## src/rtl/mac_unit_vert_accum.sv

```systemverilog
// Vertical bit-column MAC: for one latched activation vector, consumes W_BITS
// weight bit-columns MSB first and accumulates the shifted column partial sums.
//   state | meaning
//   IDLE  | waiting for start; result holds the last value
//   RUN   | one column consumed per accepted col_valid beat
//   DONE  | result valid, waiting for out_ready
module mac_unit_vert_accum #(
  parameter int DATA_WIDTH    = 8,
  parameter int VEC_LENGTH    = 8,
  parameter int NUM_LANE      = VEC_LENGTH / 2,
  parameter int WINDOW        = VEC_LENGTH / 2 + 1,
  parameter int SEL_WIDTH     = $clog2(WINDOW),
  parameter int W_BITS        = 8,
  parameter int SUM_ACT_WIDTH = $clog2(VEC_LENGTH) + DATA_WIDTH,
  parameter int ACC_WIDTH     = DATA_WIDTH + 16
) (
  input  logic                                    clk,
  input  logic                                    reset,
  input  logic                                    start_valid,
  output logic                                    start_ready,
  input  logic [VEC_LENGTH-1:0][DATA_WIDTH-1:0]   act_in,
  input  logic signed [SUM_ACT_WIDTH-1:0]         sum_act,
  input  logic                                    load_accum,
  input  logic signed [ACC_WIDTH-1:0]             accum_prev,
  input  logic                                    col_valid,
  output logic                                    col_ready,
  input  logic [NUM_LANE-1:0][SEL_WIDTH-1:0]      act_sel,
  input  logic [NUM_LANE-1:0]                     act_val,
  input  logic                                    is_skip_zero,
  output logic                                    out_valid,
  input  logic                                    out_ready,
  output logic signed [ACC_WIDTH-1:0]             result
);

  localparam int CNT_W = (W_BITS > 1) ? $clog2(W_BITS) : 1;
  localparam logic [CNT_W-1:0] CNT_MSB = CNT_W'(W_BITS - 1);

  typedef enum logic [1:0] {IDLE, RUN, DONE} state_t;

  state_t                          state, state_next;
  logic signed [DATA_WIDTH-1:0]    act_q [VEC_LENGTH];
  logic signed [SUM_ACT_WIDTH-1:0] sum_act_q;
  logic signed [ACC_WIDTH-1:0]     acc;
  logic [CNT_W-1:0]                col_cnt;

  logic signed [DATA_WIDTH-1:0]    lane_op [NUM_LANE];
  logic signed [SUM_ACT_WIDTH-1:0] sel_sum;
  logic signed [SUM_ACT_WIDTH-1:0] psum_raw;
  logic signed [SUM_ACT_WIDTH-1:0] psum;
  logic signed [ACC_WIDTH-1:0]     acc_add;

  // Windows past the vector end or selects past WINDOW never match, giving 0.
  always_comb begin
    for (int j = 0; j < NUM_LANE; j++) begin
      lane_op[j] = '0;
      for (int k = 0; k < WINDOW && (j + k) < VEC_LENGTH; k++) begin
        if (act_val[j] && act_sel[j] == SEL_WIDTH'(k)) lane_op[j] = act_q[j+k];
      end
    end
  end

  always_comb begin
    sel_sum = '0;
    for (int j = 0; j < NUM_LANE; j++) begin
      sel_sum = sel_sum + {{(SUM_ACT_WIDTH-DATA_WIDTH){lane_op[j][DATA_WIDTH-1]}}, lane_op[j]};
    end
  end

  assign psum_raw = is_skip_zero ? sel_sum : (sum_act_q - sel_sum);
  assign psum     = (col_cnt == CNT_MSB) ? -psum_raw : psum_raw;
  assign acc_add  = {{(ACC_WIDTH-SUM_ACT_WIDTH){psum[SUM_ACT_WIDTH-1]}}, psum} << col_cnt;

  always_ff @(posedge clk) begin
    if (reset) state <= IDLE;
    else       state <= state_next;
  end

  always_comb begin
    state_next = state;
    case (state)
      IDLE:    if (start_valid) state_next = RUN;
      RUN:     if (col_valid && col_cnt == '0) state_next = DONE;
      DONE:    if (out_ready) state_next = IDLE;
      default: state_next = IDLE;
    endcase
  end

  always_ff @(posedge clk) begin
    if (reset) begin
      acc       <= '0;
      col_cnt   <= '0;
      sum_act_q <= '0;
      for (int i = 0; i < VEC_LENGTH; i++) act_q[i] <= '0;
    end else begin
      case (state)
        IDLE: if (start_valid) begin
          for (int i = 0; i < VEC_LENGTH; i++) act_q[i] <= act_in[i];
          sum_act_q <= sum_act;
          acc       <= load_accum ? accum_prev : '0;
          col_cnt   <= CNT_MSB;
        end
        RUN: if (col_valid) begin
          acc <= acc + acc_add;
          if (col_cnt != '0) col_cnt <= col_cnt - CNT_W'(1);
        end
        default: ;
      endcase
    end
  end

  assign start_ready = (state == IDLE);
  assign col_ready   = (state == RUN);
  assign out_valid   = (state == DONE);
  assign result      = acc;

endmodule

```

## config.mk

```make
export PLATFORM = asap7
export DESIGN_NAME = mac_unit_vert_accum
export DESIGN_NICKNAME = d
export VERILOG_FILES = /design/src/rtl/mac_unit_vert_accum.sv
export SDC_FILE = /design/constraint.sdc
export NUM_CORES = 1
export LEC_CHECK = 0
export BUFFER_PORTS_ARGS = -buffer_cell BUFx2_ASAP7_75t_R
export CAP_MARGIN = 25
export CELL_PAD_IN_SITES_DETAIL_PLACEMENT = 0
export CELL_PAD_IN_SITES_GLOBAL_PLACEMENT = 1
export CORE_UTILIZATION = 47
export CORNER = WC
export CTS_BUF_LIST = BUFx4_ASAP7_75t_R
export CTS_CLUSTER_DIAMETER = 30
export DETAILED_ROUTE_END_ITERATION = 6
export GPL_TIMING_DRIVEN = 0
export HOLD_SLACK_MARGIN = 15.0
export PLACE_DENSITY_LB_ADDON = 0.2
export SLEW_MARGIN = 25
export SYNTH_ARGS = -nofsm -noshare
export SYNTH_HDL_FRONTEND = slang
export SYNTH_SLANG_ARGS = --single-unit
```

## constraint.sdc

```tcl
# times in ps, capacitances in fF
create_clock -name clk -period 2640 [get_ports clk]
set_input_delay 132 -clock clk [delete_from_list [all_inputs] [get_ports clk]]
set_output_delay 132 -clock clk [all_outputs]
set_load 0.5 [all_outputs]
```

## asap7_excerpts/config.mk

```make
# Excerpt of asap7/config.mk
# The design's config.mk overrides what is set with ?=.
export DONT_USE_CELLS          = *x1p*_ASAP7* *xp*_ASAP7*
export DONT_USE_CELLS          += SDF* ICG*
export MIN_ROUTING_LAYER       ?= M2
export MIN_CLK_ROUTING_LAYER   ?= M4
export MAX_ROUTING_LAYER       ?= M7
```

## asap7_excerpts/tech.lef

```lef
# Excerpt of asap7/lef/asap7_tech_1x_201209.lef
LAYER M1
  TYPE ROUTING ;
  DIRECTION VERTICAL ;
  PITCH 0.036 ;
  WIDTH 0.018 ;
END M1
LAYER M2
  TYPE ROUTING ;
  DIRECTION HORIZONTAL ;
  WIDTH 0.018 ;
  PITCH 0.045 0.036 ;
END M2
LAYER M3
  TYPE ROUTING ;
  DIRECTION VERTICAL ;
  PITCH 0.036 ;
  WIDTH 0.018 ;
END M3
LAYER M4
  TYPE ROUTING ;
  DIRECTION HORIZONTAL ;
  PITCH 0.048 ;
  WIDTH 0.024 ;
END M4
LAYER M5
  TYPE ROUTING ;
  DIRECTION VERTICAL ;
  PITCH 0.048 ;
  WIDTH 0.024 ;
END M5
LAYER M6
  TYPE ROUTING ;
  DIRECTION HORIZONTAL ;
  PITCH 0.064 ;
  WIDTH 0.032 ;
END M6
LAYER M7
  TYPE ROUTING ;
  DIRECTION VERTICAL ;
  PITCH 0.064 ;
  WIDTH 0.032 ;
  TYPE ROUTING ;
  DIRECTION VERTICAL ;
END M7
# Excerpt of asap7/lef/asap7sc7p5t_28_R_1x_220121a.lef
SITE asap7sc7p5t
  CLASS CORE ;
  SIZE 0.054 BY 0.270 ;
END asap7sc7p5t
```

## asap7_excerpts/setRC.tcl

```tcl
# Excerpt of asap7/setRC.tcl
# Resistance in kohm and capacitance in fF, per um of wire. Final timing uses extracted values instead.
set_layer_rc -layer M2 -resistance 4.62311E-02 -capacitance 1.84542E-01
set_layer_rc -layer M3 -resistance 3.63251E-02 -capacitance 1.53955E-01
set_layer_rc -layer M4 -resistance 2.03083E-02 -capacitance 1.89434E-01
set_layer_rc -layer M5 -resistance 1.93005E-02 -capacitance 1.71593E-01
set_layer_rc -layer M6 -resistance 1.18619E-02 -capacitance 1.76146E-01
set_layer_rc -layer M7 -resistance 1.25311E-02 -capacitance 1.47030E-01
set_wire_rc -signal -resistance 3.23151E-02 -capacitance 1.73323E-01
set_wire_rc -clock -resistance 5.13971E-02 -capacitance 1.44549E-01
```

## asap7_excerpts/cells.lib

```liberty
/* Excerpt of the cell library that the flow read, with its values unchanged. It holds, for a
   selection of cell families, the type with the most instances after synthesis (run 1). Some cells
   of the worst setup path after synthesis (run 1) are included. Some of that path's arcs have their
   delay table, with only the index points near the path's slews and loads. Where several tables fit
   an arc's edges, the slowest sets its delay; tables that set no delay on this path are left out.
   Further tables are examples, with their first few index points only. Units and nominal
   conditions, the same in each file, are given once. Other cells, attributes and tables are
   omitted. */
/* asap7/lib/NLDM/asap7sc7p5t_AO_RVT_SS_nldm_211120.lib.gz */
library (asap7sc7p5t_AO_RVT_SS_nldm_211120) {
  delay_model : table_lookup;
  capacitive_load_unit (1,ff);
  leakage_power_unit : "1pW";
  time_unit : "1ps";
  voltage_unit : "1V";
  input_threshold_pct_fall : 50;
  input_threshold_pct_rise : 50;
  nom_temperature : 100;
  nom_voltage : 0.63;
  output_threshold_pct_fall : 50;
  output_threshold_pct_rise : 50;
  slew_lower_threshold_pct_fall : 10;
  slew_lower_threshold_pct_rise : 10;
  slew_upper_threshold_pct_fall : 90;
  slew_upper_threshold_pct_rise : 90;
  operating_conditions (PVT_0P63V_100C) {
    process : 1;
    temperature : 100;
    voltage : 0.63;
  }
  lu_table_template (delay_template_7x7_x1) {
    variable_1 : input_net_transition;
    variable_2 : total_output_net_capacitance;
  }
  cell (AO31x2_ASAP7_75t_R) {
    area : 0.23328;
    pin (Y) {
      direction : output;
      function : "(A1 * A2 * A3) + (B)";
      timing () {
        related_pin : "B";
        timing_sense : positive_unate;
        timing_type : combinational;
        when : "(A1 * A2 * !A3)";
        cell_fall (delay_template_7x7_x1) {
          index_1 ("10, 20, 40");
          index_2 ("1.44, 2.88, 5.76");
          values ( \
            "30.6393, 35.3106, 43.251", \
            "33.5773, 38.2375, 46.1895", \
            "39.8418, 44.4237, 52.3785" \
          );
        }
      }
    }
    pin (A1) {
      direction : input;
      capacitance : 1.02485;
      rise_capacitance : 1.01623;
      fall_capacitance : 1.02485;
    }
    pin (A2) {
      direction : input;
      capacitance : 0.952211;
      rise_capacitance : 0.952211;
      fall_capacitance : 0.949866;
    }
    pin (A3) {
      direction : input;
      capacitance : 0.942882;
      rise_capacitance : 0.942882;
      fall_capacitance : 0.938257;
    }
    pin (B) {
      direction : input;
      capacitance : 0.85922;
      rise_capacitance : 0.85922;
      fall_capacitance : 0.8588;
    }
  }
}
/* asap7/lib/NLDM/asap7sc7p5t_INVBUF_RVT_SS_nldm_220122.lib.gz */
library (asap7sc7p5t_INVBUF_RVT_SS_nldm_211120) {
  lu_table_template (delay_template_7x7_x1) {
    variable_1 : input_net_transition;
    variable_2 : total_output_net_capacitance;
  }
  cell (BUFx2_ASAP7_75t_R) {
    area : 0.0729;
    leakage_power () {
      value : 1885.9;
    }
    pin (Y) {
      direction : output;
      function : "A";
    }
    pin (A) {
      direction : input;
      capacitance : 0.5065;
      rise_capacitance : 0.5065;
      fall_capacitance : 0.506375;
    }
  }
  cell (INVx2_ASAP7_75t_R) {
    area : 0.05832;
    pin (Y) {
      direction : output;
      function : "!A";
      timing () {
        related_pin : "A";
        timing_sense : negative_unate;
        timing_type : combinational;
        cell_fall (delay_template_7x7_x1) {
          index_1 ("20, 40");
          index_2 ("1.44, 2.88");
          values ( \
            "12.669, 16.7959", \
            "17.0873, 22.8326" \
          );
        }
      }
    }
    pin (A) {
      direction : input;
      capacitance : 1.10936;
      rise_capacitance : 1.10936;
      fall_capacitance : 1.10765;
    }
  }
}
/* asap7/lib/NLDM/asap7sc7p5t_OA_RVT_SS_nldm_211120.lib.gz */
library (asap7sc7p5t_OA_RVT_SS_nldm_211120) {
  lu_table_template (delay_template_7x7_x1) {
    variable_1 : input_net_transition;
    variable_2 : total_output_net_capacitance;
  }
  power_lut_template (power_template_7x7_x1) {
    variable_1 : input_transition_time;
    variable_2 : total_output_net_capacitance;
  }
  cell (OA211x2_ASAP7_75t_R) {
    area : 0.11664;
    leakage_power () {
      value : 2244.72;
    }
    pin (Y) {
      direction : output;
      function : "(A1 * B * C) + (A2 * B * C)";
      internal_power () {
        related_pin : "C";
        when : "(!A1 * A2 * B)";
        rise_power (power_template_7x7_x1) {
          index_1 ("5, 10");
          index_2 ("1.44, 2.88, 5.76");
          values ( \
            "0.144204, 0.147983, 0.153356", \
            "0.143526, 0.147316, 0.152739" \
          );
        }
      }
    }
    pin (A1) {
      direction : input;
      capacitance : 0.452518;
      rise_capacitance : 0.450054;
      fall_capacitance : 0.452518;
    }
    pin (A2) {
      direction : input;
      capacitance : 0.481403;
      rise_capacitance : 0.481403;
      fall_capacitance : 0.480953;
    }
    pin (B) {
      direction : input;
      capacitance : 0.364942;
      rise_capacitance : 0.364942;
      fall_capacitance : 0.359935;
    }
    pin (C) {
      direction : input;
      capacitance : 0.375156;
      rise_capacitance : 0.375156;
      fall_capacitance : 0.368269;
    }
  }
  cell (OA222x2_ASAP7_75t_R) {
    area : 0.17496;
    pin (Y) {
      direction : output;
      function : "(A1 * B1 * C1) + (A1 * B1 * C2) + (A1 * B2 * C1) + (A1 * B2 * C2) + (A2 * B1 * C1) + (A2 * B1 * C2) + (A2 * B2 * C1) + (A2 * B2 * C2)";
      timing () {
        related_pin : "A2";
        timing_sense : positive_unate;
        timing_type : combinational;
        when : "(!A1 * !B1 * B2 * !C1 * C2)";
        cell_fall (delay_template_7x7_x1) {
          index_1 ("40, 80");
          index_2 ("1.44, 2.88");
          values ( \
            "52.5078, 58.6151", \
            "61.1497, 67.4394" \
          );
        }
      }
    }
    pin (A1) {
      direction : input;
      capacitance : 0.547698;
      rise_capacitance : 0.547172;
      fall_capacitance : 0.547698;
    }
    pin (A2) {
      direction : input;
      capacitance : 0.503609;
      rise_capacitance : 0.499956;
      fall_capacitance : 0.503609;
    }
    pin (B1) {
      direction : input;
      capacitance : 0.502966;
      rise_capacitance : 0.502966;
      fall_capacitance : 0.498366;
    }
    pin (B2) {
      direction : input;
      capacitance : 0.459645;
      rise_capacitance : 0.459645;
      fall_capacitance : 0.458975;
    }
    pin (C1) {
      direction : input;
      capacitance : 0.506426;
      rise_capacitance : 0.506426;
      fall_capacitance : 0.500855;
    }
    pin (C2) {
      direction : input;
      capacitance : 0.476348;
      rise_capacitance : 0.476348;
      fall_capacitance : 0.47481;
    }
  }
}
/* asap7/lib/NLDM/asap7sc7p5t_SEQ_RVT_SS_nldm_220123.lib */
library (asap7sc7p5t_SEQ_RVT_SS_nldm_220123) {
  power_lut_template (passive_power_template_7x1) {
    variable_1 : input_transition_time;
  }
  cell (DFFHQNx1_ASAP7_75t_R) {
    area : 0.2916;
    leakage_power () {
      value : 3148.24;
    }
    pin (QN) {
      direction : output;
      function : "IQN";
    }
    pin (CLK) {
      direction : input;
      capacitance : 0.446638;
      rise_capacitance : 0.446567;
      fall_capacitance : 0.446638;
      internal_power () {
        when : "(!D * !QN)";
        fall_power (passive_power_template_7x1) {
          index_1 ("5, 10");
          values ( \
            "0.451302, 0.449199" \
          );
        }
      }
    }
    pin (D) {
      direction : input;
      capacitance : 0.524726;
      rise_capacitance : 0.524726;
      fall_capacitance : 0.518657;
    }
    ff (IQN,IQNN) {
      clocked_on : "CLK";
      next_state : "!D";
    }
  }
}
/* asap7/lib/NLDM/asap7sc7p5t_SIMPLE_RVT_SS_nldm_211120.lib.gz */
library (asap7sc7p5t_SIMPLE_RVT_SS_nldm_211120) {
  lu_table_template (delay_template_7x7_x1) {
    variable_1 : input_net_transition;
    variable_2 : total_output_net_capacitance;
  }
  cell (FAx1_ASAP7_75t_R) {
    area : 0.20412;
    pin (CON) {
      direction : output;
      function : "(!A * !B) + (!A * !CI) + (!B * !CI)";
    }
    pin (SN) {
      direction : output;
      function : "(A * B * !CI) + (A * !B * CI) + (!A * B * CI) + (!A * !B * !CI)";
      timing () {
        related_pin : "CI";
        timing_sense : positive_unate;
        timing_type : combinational;
        when : "(!A * B)";
        cell_fall (delay_template_7x7_x1) {
          index_1 ("5, 10, 20, 40");
          index_2 ("1.44, 2.88");
          values ( \
            "78.4025, 122.069", \
            "79.6795, 123.472", \
            "82.4697, 126.206", \
            "87.9102, 131.954" \
          );
        }
      }
    }
    pin (A) {
      direction : input;
      capacitance : 1.68142;
      rise_capacitance : 1.68142;
      fall_capacitance : 1.67812;
    }
    pin (B) {
      direction : input;
      capacitance : 1.83977;
      rise_capacitance : 1.83875;
      fall_capacitance : 1.83977;
    }
    pin (CI) {
      direction : input;
      capacitance : 1.3961;
      rise_capacitance : 1.3915;
      fall_capacitance : 1.3961;
    }
  }
  cell (NAND2x1_ASAP7_75t_R) {
    area : 0.08748;
    leakage_power () {
      value : 1019.9;
    }
    pin (Y) {
      direction : output;
      function : "(!A) + (!B)";
    }
    pin (A) {
      direction : input;
      capacitance : 0.924899;
      rise_capacitance : 0.924899;
      fall_capacitance : 0.89242;
    }
    pin (B) {
      direction : input;
      capacitance : 0.924444;
      rise_capacitance : 0.924352;
      fall_capacitance : 0.924444;
    }
  }
  cell (OR4x2_ASAP7_75t_R) {
    area : 0.11664;
    pin (Y) {
      direction : output;
      function : "(A) + (B) + (C) + (D)";
      timing () {
        related_pin : "D";
        timing_sense : positive_unate;
        timing_type : combinational;
        cell_fall (delay_template_7x7_x1) {
          index_1 ("10, 20, 40");
          index_2 ("2.88, 5.76");
          values ( \
            "78.9648, 90.3774", \
            "80.8113, 92.2387", \
            "83.9316, 95.3649" \
          );
        }
      }
    }
    pin (A) {
      direction : input;
      capacitance : 0.552405;
      rise_capacitance : 0.552405;
      fall_capacitance : 0.549539;
    }
    pin (B) {
      direction : input;
      capacitance : 0.507768;
      rise_capacitance : 0.502004;
      fall_capacitance : 0.507768;
    }
    pin (C) {
      direction : input;
      capacitance : 0.505396;
      rise_capacitance : 0.498599;
      fall_capacitance : 0.505396;
    }
    pin (D) {
      direction : input;
      capacitance : 0.523285;
      rise_capacitance : 0.51394;
      fall_capacitance : 0.523285;
    }
  }
}
```

Cells and area after synthesis (run 1), for the excerpt's cell types
Instances and area: BUFx2 (number 142, area of all instances 10.352 um2); OA211x2 (number 129, area of all instances 15.047 um2); NAND2x1 (number 107, area of all instances 9.360 um2); DFFHQNx1 (number 104, area of all instances 30.326 um2); OA222x2 (number 28, area of all instances 4.899 um2); FAx1 (number 26, area of all instances 5.307 um2); AO31x2 (number 8, area of all instances 1.866 um2); INVx2 (number 8, area of all instances 0.467 um2); OR4x2 (number 4, area of all instances 0.467 um2); types not in the excerpt (46) (number 675, area of all instances 70.130 um2); total (number 1231, area of all instances 148.220 um2).

Worst setup path after synthesis (run 1), arc by arc
No wires, ideal clock.

Path type: input to register. Input arrival: 132.0 ps.

Arcs: BUFx4f (arc A->Y, edges rise->rise, input slew 0.0 ps, output load 5.33 fF, cell delay 26.0 ps, arrival at the output 158.0 ps); INVx2 (arc A->Y, edges rise->fall, input slew 24.9 ps, output load 1.94 fF, cell delay 15.3 ps, arrival at the output 173.3 ps); OR4x2 (arc D->Y, edges fall->fall, input slew 15.5 ps, output load 4.03 fF, cell delay 84.5 ps, arrival at the output 257.8 ps); OA222x2 (arc A2->Y, edges fall->fall, input slew 42.0 ps, output load 0.37 fF, cell delay 48.4 ps, arrival at the output 306.2 ps); OA211x2 (arc C->Y, edges fall->fall, input slew 16.0 ps, output load 0.51 fF, cell delay 54.8 ps, arrival at the output 361.0 ps); BUFx2 (arc A->Y, edges fall->fall, input slew 19.7 ps, output load 1.40 fF, cell delay 32.7 ps, arrival at the output 393.8 ps); FAx1 (arc CI->SN, edges fall->fall, input slew 14.8 ps, output load 1.84 fF, cell delay 93.2 ps, arrival at the output 486.9 ps); FAx1 (arc B->CON, edges fall->rise, input slew 67.7 ps, output load 3.66 fF, cell delay 88.2 ps, arrival at the output 575.1 ps); FAx1 (arc CON->SN, edges rise->fall, input slew 137.4 ps, output load 3.37 fF, cell delay 71.7 ps, arrival at the output 646.8 ps); OR3x1 (arc B->Y, edges fall->fall, input slew 114.3 ps, output load 1.83 fF, cell delay 70.6 ps, arrival at the output 717.4 ps); FAx1 (arc CI->SN, edges fall->fall, input slew 32.3 ps, output load 2.28 fF, cell delay 111.4 ps, arrival at the output 828.7 ps); FAx1 (arc B->CON, edges fall->rise, input slew 97.5 ps, output load 0.58 fF, cell delay 53.4 ps, arrival at the output 882.2 ps); [16 not listed]; FAx1 (arc CI->CON, edges fall->rise, input slew 18.9 ps, output load 0.58 fF, cell delay 29.9 ps, arrival at the output 1547.2 ps); INVx1 (arc A->Y, edges rise->fall, input slew 53.4 ps, output load 2.44 fF, cell delay 33.1 ps, arrival at the output 1580.3 ps); FAx1 (arc CI->CON, edges fall->rise, input slew 36.2 ps, output load 2.74 fF, cell delay 63.4 ps, arrival at the output 1643.6 ps); NOR2x1 (arc B->Y, edges rise->fall, input slew 109.4 ps, output load 0.86 fF, cell delay 33.4 ps, arrival at the output 1677.0 ps); AO31x2 (arc B->Y, edges fall->fall, input slew 33.7 ps, output load 0.88 fF, cell delay 36.1 ps, arrival at the output 1713.1 ps); MAJx2 (arc C->Y, edges fall->fall, input slew 11.8 ps, output load 2.30 fF, cell delay 46.4 ps, arrival at the output 1759.5 ps); AO221x1 (arc A2->Y, edges fall->fall, input slew 23.5 ps, output load 1.40 fF, cell delay 54.0 ps, arrival at the output 1813.5 ps); AO21x1 (arc A1->Y, edges fall->fall, input slew 26.3 ps, output load 2.57 fF, cell delay 46.7 ps, arrival at the output 1860.2 ps); XNOR2x1 (arc B->Y, edges fall->fall, input slew 33.1 ps, output load 0.48 fF, cell delay 34.1 ps, arrival at the output 1894.3 ps); AO221x1 (arc B1->Y, edges fall->fall, input slew 18.5 ps, output load 0.36 fF, cell delay 41.7 ps, arrival at the output 1936.0 ps); OA211x2 (arc B->Y, edges fall->fall, input slew 15.6 ps, output load 0.51 fF, cell delay 52.1 ps, arrival at the output 1988.1 ps); BUFx2 (arc A->Y, edges fall->fall, input slew 19.7 ps, output load 0.52 fF, cell delay 29.9 ps, arrival at the output 2018.0 ps).

Arrival time: 2018.0 ps. Data required time: 2631.5 ps. Slack: 613.5 ps.

==> summary.md, run 1 <==
| Metric | Value |
|---|---|
| Area grow syn2layout | `10.91%` |
| Worst skew pair latency | `104 ps` |
| Clock root cell | `BUFx4` |
| Clock Tree Buf Depth | `2` |
| Rows | `65` |
| Total Nets Final | `1534` |
| Share of the synthesized area in the top cell type | `20.46%` |
| Largest net degree at the start of global routing | `18` |
| Number of global-route vias before repair | `10830` |
| Worst Path Arrival | `2262 ps` |
| RSZ-0062 raised after global routing | `false` |
| Vias/cell | `roughly 8.0` |
| Syn Nets | `1379` |
| Routed via count | `12160` |
| Setup repair bufs after CTS | `0` |
| GPL Wtd Cong | `roughly 0.59` |
| Most used flip-flop cell after synthesis | `DFFHQNx1` |
| Clk pin slew, worst setup/hold paths | `49 ps` |
| ANT cells | `0` |
| CTS tree | `built` |
| Max-Slew Margin vs Limit | `30.48%` |
| Ys async rst share | `0%` |
| Crit path max-delay cell type | `FAx1` |
| Synth Instances | `1231` |
| PwrDens | `between 1000 and 1500 mW/mm^2` |
| Tmin final | `roughly 2200 ps` |
| Clock Skews | `9.847 ps` |
| Post-DP HPWL | `3.197 mm` |
| Max-cap viol count | `0` |
| Worst Tran Pin Value | `222.5 ps` |
| Worst setup path class | `in -> reg` |
| Peak VDD IR | `0.0003380 V` |
| Final ANT Viol Nets | `0` |
| # fillers | `1792` |
| Multi-input gate area | `99.30 um^2` |
| Post-synthesis sequential area ratio | `20.46%` |
| First-pass GRT wire length | `5.821 mm` |
| DRC viols | `0` |
| Starting density of the core | `around 48%` |
| CP required | `2739 ps` |
| Core footprint | `about 310 um^2` |
| Setup ws final | `477.3 ps` |
| Synth Area per Inst | `0.1204 um^2` |
| # clock sinks | `104` |
| Detailed Route WL | `3.900 mm` |
| DRT iter0 DRCs | `261` |
| Crit path largest cell delay | `between 150 and 200 ps` |
| Total grt overflow | `0` |
| Total iterations of the first detailed-routing run | `4` |
| Tot GR Track Use | `11.91%` |
| Post-synth cell types | `55` |
| Clock H-tree levels | `3` |
| Yosys warns | `1` |
| Chip width | `about 20 um` |
| TritonCTS Buffers | `9` |
| Final-report hold violation count | `0` |
| Mapped cell area | `148.2 um^2` |
| Fin. max-slew vios | `0` |
| DP Worst Slack | `around 370 ps` |
| Worst min-delay path class | `in -> reg` |
| Most used cell, CP | `FAx1` |
| Post-CTS resize count | `0` |
| Seq. cell area | `30.33 um^2` |
| Static Leak | `1949 nW` |
| Die area | `390.4 um^2` |
| Share of cells above drive strength 1 | `53.45%` |
| Most frequent cells after synthesis | `142 x BUFx2, 129 x OA211x2, 107 x NAND2x1` |
| Hold buffer count at cts | `0` |
| Setup TNS | `0 ps` |
| Startpoint Class | `input pin` |
| Synthesis-stage register bit count | `104` |
| CP max FO | `9` |
| Yosys top cell by area | `DFFHQNx1` |
| Ranking of synthesized cells by area | `DFFHQNx1 20%, OA211x2 10%, BUFx2 7.0%` |
| Critical Path Sink Type | `register` |
| Post-DR wirelength/cell | `2.566 um` |
| Vert. Die Dim | `19.76 um` |
| Final period util | `between 80% and 90%` |
| I/O pin cnt | `149` |
| Count leader, synth | `BUFx2` |
| Final Setup Violations | `0` |
| Fmax | `about 460 MHz` |
| Status | `finished clean` |
| Port Buffers | `around 140` |
## per-layer routing
layer,wire (um),vias to the layer above,GRT usage (%)
M1,-,4594,-
M2,1562,6722,28.98
M3,1847,724,23.54
M4,357,117,2.370
M5,132,0,2.979
M6,0,0,0
M7,0,-,0
## critical path: cells and delay by family
family	cells	cell delay, ps
simple gates	7	350
buf+inv	7	261
fa+ha+maj	12	939
compound gates	12	533
xor+xnor	1	39
## through the flow
step / std cells / util (%) / power [mW] / cell area, um^2 / hold slack, ps
after floorplan: 1231 / - / 0.1442 / 148.2 / 116.9
after global placement: 1505 / 52.28 / 0.1603 / 162.5 / 128.9
after detailed placement: 1505 / 52.28 / 0.1607 / 162.5 / 129.1
after CTS: 1520 / 52.88 / 0.1792 / 164.4 / 50.04
after global routing: 1520 / 52.88 / 0.1854 / 164.4 / 44.78
final: 1520 / 52.88 / 0.1792 / 164.4 / 52.36
## placed cells by master (no fill, tap or decap), drive strengths merged, types with 17 or more instances in the layout
master | synthesis | layout
AND2 | 42 | 42
AND3 | 47 | 47
AO21 | 55 | 55
AO221 | 22 | 22
AOI21 | 21 | 21
BUF | 167 | 320
DFFHQN | 104 | 104
FA | 26 | 26
INV | 107 | 111
MAJ | 18 | 18
NAND2 | 107 | 107
NOR2 | 32 | 32
OA21 | 40 | 40
OA211 | 129 | 129
OA222 | 28 | 28
OAI21 | 21 | 21
OR2 | 49 | 49
OR3 | 51 | 51
OR4 | 17 | 17
XNOR2 | 44 | 44
## final timing paths
| path | from | to | slack (ps) | cells past startpoint |
|---|---|---|---|---|
| min | reset | state[0] | 52 | 2 |
| min reg2reg | result[0] | result[0] | 128 | 3 |
| max reg2reg | act_q[0][17] | result[17] | 574 | 35 |
| max | act_sel[5] | result[17] | 477 | 39 |
## cell type report
type	count	share of cell area, %
Buffer	167	8.390
Clock buffer	9	0.5588
Clock inverter	6	0.5854
Inverter	107	2.918
Multi-Input combinational cell	853	60.41
Sequential cell	104	18.45
Tap cell	130	2.306
Timing Repair Buffer	144	6.386
## power by group
part	total [mW]	leakage (nW)	internal, mW	switching, mW
sequential	0.0471	292	0.0422	0.00461
combinational	0.113	1630	0.0567	0.0544
clock	0.0194	23.4	0.00587	0.0135
## sequential cells by signal (all words and copies together), names as in the netlist
register   cells
result        24
col_cnt        3
sum_act_q     11
state          2
act_q         64
## logic make-up after synthesis
| group | Yosys count | synth area share (%) |
|---|---|---|
| simple gates | 375 | 23.37 |
| fa+ha+maj | 44 | 5.174 |
| xor+xnor | 58 | 6.335 |
| flops | 104 | 20.46 |
| buf+inv | 274 | 12.54 |
| compound gates | 376 | 32.12 |
No activity file was read; power rests on OpenSTA's default activity.
==> run 2: changes to the inputs <==
==> constraint.sdc (replaced) <==
# times in ps, capacitances in fF
create_clock -name clk -period 2030 [get_ports clk]
set_input_delay 101.5 -clock clk [delete_from_list [all_inputs] [get_ports clk]]
set_output_delay 101.5 -clock clk [all_outputs]
set_load 0.5 [all_outputs]
==> summary.md, run 2 (same netlist as run 1, synthesis figures left out) <==
| Metric | Value |
|---|---|
| Status | `finished clean` |
| Max-Slew Margin vs Limit | `between 20% and 30%` |
| Most common cell after layout, fill and taps aside | `BUFx2` |
| Clock root cell | `BUFx4` |
| ANT cells | `0` |
| PwrDens | `1415 mW/mm^2` |
| Startpoint Class | `input pin` |
| Detailed Route WL | `3.905 mm` |
| Multi-input gate area | `between 90 and 100 um^2` |
| Final std cells w/o fill | `1533` |
| First-pass GRT wire length | `5.833 mm` |
| Peak VDD IR | `0.0004381 V` |
| WHS Path Cells | `3` |
| CTS tree | `built` |
| CP required | `between 2000 and 2500 ps` |
| Die area | `390.4 um^2` |
| CP top delay family | `adder cells` |
| Worst setup path class | `in -> reg` |
| Clk pin slew, worst setup/hold paths | `just under 50 ps` |
| Crit path depth | `between 40 and 50` |
| Area grow syn2layout | `11.67%` |
| Total iterations of the first detailed-routing run | `4` |
| Crit path largest cell delay | `106 ps` |
| Number of global-route vias before repair | `10870` |
| Total Nets Final | `~1500` |
| Static Leak | `1970 nW` |
| Worst min-delay path class | `in -> reg` |
| Placed Instances | `1505` |
| Post-DP HPWL | `3.197 mm` |
| Rows | `65` |
| R2R Path Start | `act_q[0][17]` |
| Starting density of the core | `47.68%` |
| Worst hold path startpoint | `reset` |
| TritonCTS Buffers | `9` |
| Tot GR Track Use | `between 10% and 20%` |
| Seq. cell area | `30.33 um^2` |
| Most frequent cells in the layout | `295 x BUFx2, 129 x OA211x2, 106 x NAND2x1, 104 x DFFHQNx1, 98 x INVx1` |
| DRT iter0 DRCs | `around 250` |
| Final period util | `96.94%` |
| R2R cell count | `39` |
| CP max FO | `7` |
| CP bufs+invs | `10` |
| Post-DR wirelength/cell | `2.547 um` |
| Clock H-tree levels | `3` |
| # clock sinks | `between 100 and 150` |
| Clock Skews | `9.310 ps` |
| Vias/cell | `between 7 and 8` |
| Fin. max-slew vios | `0` |
| # fillers | `between 1500 and 2000` |
| DP Worst Slack | `-207.4 ps` |
| Critical Path Sink Type | `register` |
| Fmax | `between 500 and 600 MHz` |
| Chip width | `19.76 um` |
| Setup ws final | `62.02 ps` |
| R2R Path End | `result[17]` |
| Core footprint | `310.8 um^2` |
| Worst Hold End | `state[0]` |
| Max-cap viol count | `0` |
| Clock Tree Buf Depth | `2` |
| Vert. Die Dim | `19.76 um` |
| Final ANT Viol Nets | `0` |
| Worst Tran Pin Value | `225.8 ps` |
| Worst Path Arrival | `2066 ps` |
| I/O pin cnt | `149` |
| Most used cell, CP | `FAx1` |
| Tmin final | `1968 ps` |
| GPL Wtd Cong | `0.5895` |
| Crit path max-delay cell type | `FAx1` |
| Largest net degree at the start of global routing | `18` |
| FF-to-FF setup slack | `91 ps` |
| Worst skew pair latency | `104 ps` |
| Port Buffers | `144` |
| Share of cells above drive strength 1 | `54.24%` |
| Routed via count | `12200` |
| Final core utilization | `53.25%` |
| Final Setup Violations | `0` |
| DRC viols | `0` |
| Total power | `between 200 and 250 uW` |
| Max reg flops | `between 60 and 70` |
| Total grt overflow | `0` |
| Top reg by flops | `act_q` |
| Final-report hold violation count | `0` |
## run 2: cell types whose count changed in the layout (fill, tap and decap cells not counted), sizes merged
cell  delta
BUF     +13
## run 2: timing repair
item	CTS	global route
pin swaps	3	8
setup buffers	5	7
hold buffers	0	1
endpoints found under the hold margin	0	1
endpoints found under the setup margin	9	4
gates resized for setup	0	6
## run 2: worst max path at each step
stage / slack, ps / to / from
CTS: 34 / result[17] / act_sel[5]
global route: -2 / result[17] / act_sel[8]
global placement: -206 / result[17] / act_sel[5]
finish: 62 / result[17] / act_sel[8]
floorplan: 34 / result[17] / act_sel[3]
detailed placement: -207 / result[17] / act_sel[5]
## run 2: per-layer routing
metal  routed length [um]  vias up  global-route usage (%)
M7                      0        -                       0
M6                      0        0                       0
M5                    131        0                   2.979
M4                    339      114                   2.370
M3                   1858      736                   23.63
M2                   1575     6730                   28.99
M1                      -     4621                       -
## run 2: cell type report
class                   count  area share, %
clock buffers               9         0.5550
well taps                 130          2.290
flip-flops and latches    104          18.32
inverters                 107          2.907
multi-input cells         853          60.06
clock inverters             6         0.5814
repair buffers            157          6.950
plain buffers             167          8.333
## run 2: where the power goes
| part | switching (mW) | leakage [nW] | internal, mW |
|---|---|---|---|
| registers | 0.00598 | 292 | 0.0549 |
| clock network | 0.0176 | 23.4 | 0.00764 |
| logic | 0.0711 | 1650 | 0.0750 |
| total | 0.0947 | 1970 | 0.138 |
## run 2: worst reg2reg max path: cells and delay by family (launching register included)
family / cells / stage delay (ps)
AOI/OAI and AO/OA: 13 / 575
xor gates and xnor gates: 1 / 39
adders and majority gates: 12 / 726
buffers and inverters: 8 / 271
DFF: 1 / 115
and+or+nand+nor: 5 / 210
## run 2: stage by stage
stage          hold slack [ps]  area, um^2  setup TNS, ps
2_1_floorplan            92.82       148.2              0
3_3_place_gp             128.9       162.5          -1764
3_5_place_dp             129.1       162.5          -1732
4_1_cts                  19.54       164.8              0
5_1_grt                  37.56       165.5         -1.892
6_report                 43.70       165.5              0
==> run 3: changes to the inputs <==
--- a/config.mk
+++ b/config.mk
@@ -7,7 +7,7 @@
 export LEC_CHECK = 0
 export BUFFER_PORTS_ARGS = -buffer_cell BUFx2_ASAP7_75t_R
 export CAP_MARGIN = 25
-export CELL_PAD_IN_SITES_DETAIL_PLACEMENT = 0
+export CELL_PAD_IN_SITES_DETAIL_PLACEMENT = 1
 export CELL_PAD_IN_SITES_GLOBAL_PLACEMENT = 1
 export CORE_UTILIZATION = 47
 export CORNER = WC
==> summary.md, run 3 (same netlist as run 1, synthesis figures left out) <==
| Metric | Value |
|---|---|
| Most common cell after layout, fill and taps aside | `BUFx2` |
| Final period util | `97.46%` |
| # clock sinks | `104` |
| Startpoint Class | `input pin` |
| Fin. max-slew vios | `0` |
| Port Buffers | `144` |
| First-pass GRT wire length | `6.244 mm` |
| Vias/cell | `7.988` |
| TritonCTS Buffers | `9` |
| Vert. Die Dim | `19.76 um` |
| Placed Instances | `1505` |
| Worst skew pair latency | `106 ps` |
| Final ANT Viol Nets | `0` |
| Area grow syn2layout | `12.13%` |
| Comb pwr share | `62.9%` |
| Final-report hold violation count | `0` |
| Total iterations of the first detailed-routing run | `4` |
| DRT iter0 DRCs | `306` |
| Critical Path Sink Type | `register` |
| Max-Slew Margin vs Limit | `30.58%` |
| Chip width | `19.76 um` |
| Total grt overflow | `0` |
| Clock Tree Buf Depth | `2` |
| Crit path max-delay cell type | `FAx1` |
| Clock Power Share | `between 10% and 20%` |
| Tmin final | `about 2000 ps` |
| Switch Pwr | `96.97 uW` |
| Core footprint | `just over 300 um^2` |
| Final std cells w/o fill | `1538` |
| Most used cell, CP | `FAx1` |
| CP required | `2132 ps` |
| Status | `finished clean` |
| Starting density of the core | `47.68%` |
| Worst Path Arrival | `2080 ps` |
| GPL Wtd Cong | `0.5895` |
| CTS tree | `built` |
| Clk pin slew, worst setup/hold paths | `48 ps` |
| Sw frac | `roughly 41%` |
| Static Leak | `1982 nW` |
| Fmax | `between 500 and 600 MHz` |
| Rows | `65` |
| I/O pin cnt | `149` |
| Total Nets Final | `1551` |
| Final Setup Violations | `0` |
| Share of cells above drive strength 1 | `54.69%` |
| Tot GR Track Use | `between 10% and 20%` |
| Clock Skews | `11.06 ps` |
| # fillers | `2301` |
| Top reg by flops | `act_q` |
| DRC viols | `0` |
| Detailed Route WL | `4.141 mm` |
| ANT cells | `0` |
| Clock root cell | `BUFx4` |
| Setup ws final | `51.58 ps` |
| Die area | `390.4 um^2` |
| Hold_ws | `23.48 ps` |
| Largest net degree at the start of global routing | `19` |
| Post-DP HPWL | `approximately 3.4 mm` |
| Setup TNS | `0 ps` |
| Worst Tran Pin Value | `222.1 ps` |
| Total power | `between 200 and 250 uW` |
| Post-DR wirelength/cell | `2.692 um` |
| Most frequent cells in the layout | `298 x BUFx2, 129 x OA211x2, 106 x NAND2x1, 104 x DFFHQNx1, 98 x INVx1` |
| Pint | `138.5 uW` |
| Worst min-delay path class | `in -> reg` |
| DP Worst Slack | `-220.9 ps` |
| Crit path largest cell delay | `118 ps` |
| Number of global-route vias before repair | `11680` |
| Routed via count | `12290` |
| Sequential Power Share | `about a quarter` |
| Peak VDD IR | `approximately 0.00046 V` |
| PwrDens | `1429 mW/mm^2` |
| Clock H-tree levels | `3` |
| Max-cap viol count | `0` |
| CP max FO | `7` |
| Max reg flops | `64` |
| Worst setup path class | `in -> reg` |
==> run 3: changes by cell type in the layout (fill, tap and decap cells not counted), sizes merged <==
cell	before	now
BUF	333	337
CKINVDC	2	3
==> run 3: path summary, 6_finish.rpt <==
| kind | startpoint | end | slack, ps | cells after the start |
|---|---|---|---|---|
| setup / recovery | act_sel[8] | result[16] | 52 | 41 |
| hold / removal | reset | state[0] | 23 | 2 |
| setup reg to reg | act_q[0][17] | result[16] | 73 | 37 |
| hold reg to reg | result[0] | result[0] | 128 | 3 |
==> run 3: per-stage QoR <==
step           utilization, %  instance area (um^2)
3_3_place_gp            52.28                 162.5
6_report                53.47                 166.2
5_1_grt                 53.47                 166.2
2_1_floorplan               -                 148.2
3_5_place_dp            52.28                 162.5
4_1_cts                 53.14                 165.2
==> run 3: final cells by class <==
class / count / area [um^2] / share of cell area (%)
Tap cell: 130 / 3.791 / 2.281
Clock buffer: 9 / 0.9185 / 0.5527
Sequential cell: 104 / 30.33 / 18.25
Inverter: 107 / 4.826 / 2.904
Timing Repair Buffer: 161 / 11.81 / 7.106
Clock inverter: 7 / 1.268 / 0.7632
Buffer: 167 / 13.79 / 8.299
Multi-Input combinational cell: 853 / 99.46 / 59.85
==> run 3: what timing repair did <==
item                       in CTS  in global routing
setup endpoints to repair       9                  6
pin swaps                       2                 11
hold buffers                    0                  0
setup buffers                   6                 11
gates cloned                    0                  0
resized for setup               0                 10
==> run 3: per-layer routing <==
metal / routed length (um) / track usage, %
M2: 1595 / 29.63
M3: 2054 / 26.46
M4: 355 / 2.702
M5: 136 / 2.790
M6: 0 / 0
M7: 0 / 0
==> run 3: worst max-delay path, delay by kind of cell <==
kind | cells | cell delay [ps]
compound gates | 11 | 485
buf+inv | 10 | 329
simple gates | 8 | 421
xor+xnor | 1 | 32
fa+ha+maj | 11 | 704
==> run 3: power by group through the flow <==
stage | Clock, mW | Sequential (mW) | Combinational, mW
after floorplan | 0 | 0.0614 | 0.126
after global placement | 0 | 0.0631 | 0.145
after detailed placement | 0 | 0.0632 | 0.146
after CTS | 0.0270 | 0.0612 | 0.147
after global routing | 0.0283 | 0.0616 | 0.156
final | 0.0267 | 0.0612 | 0.149
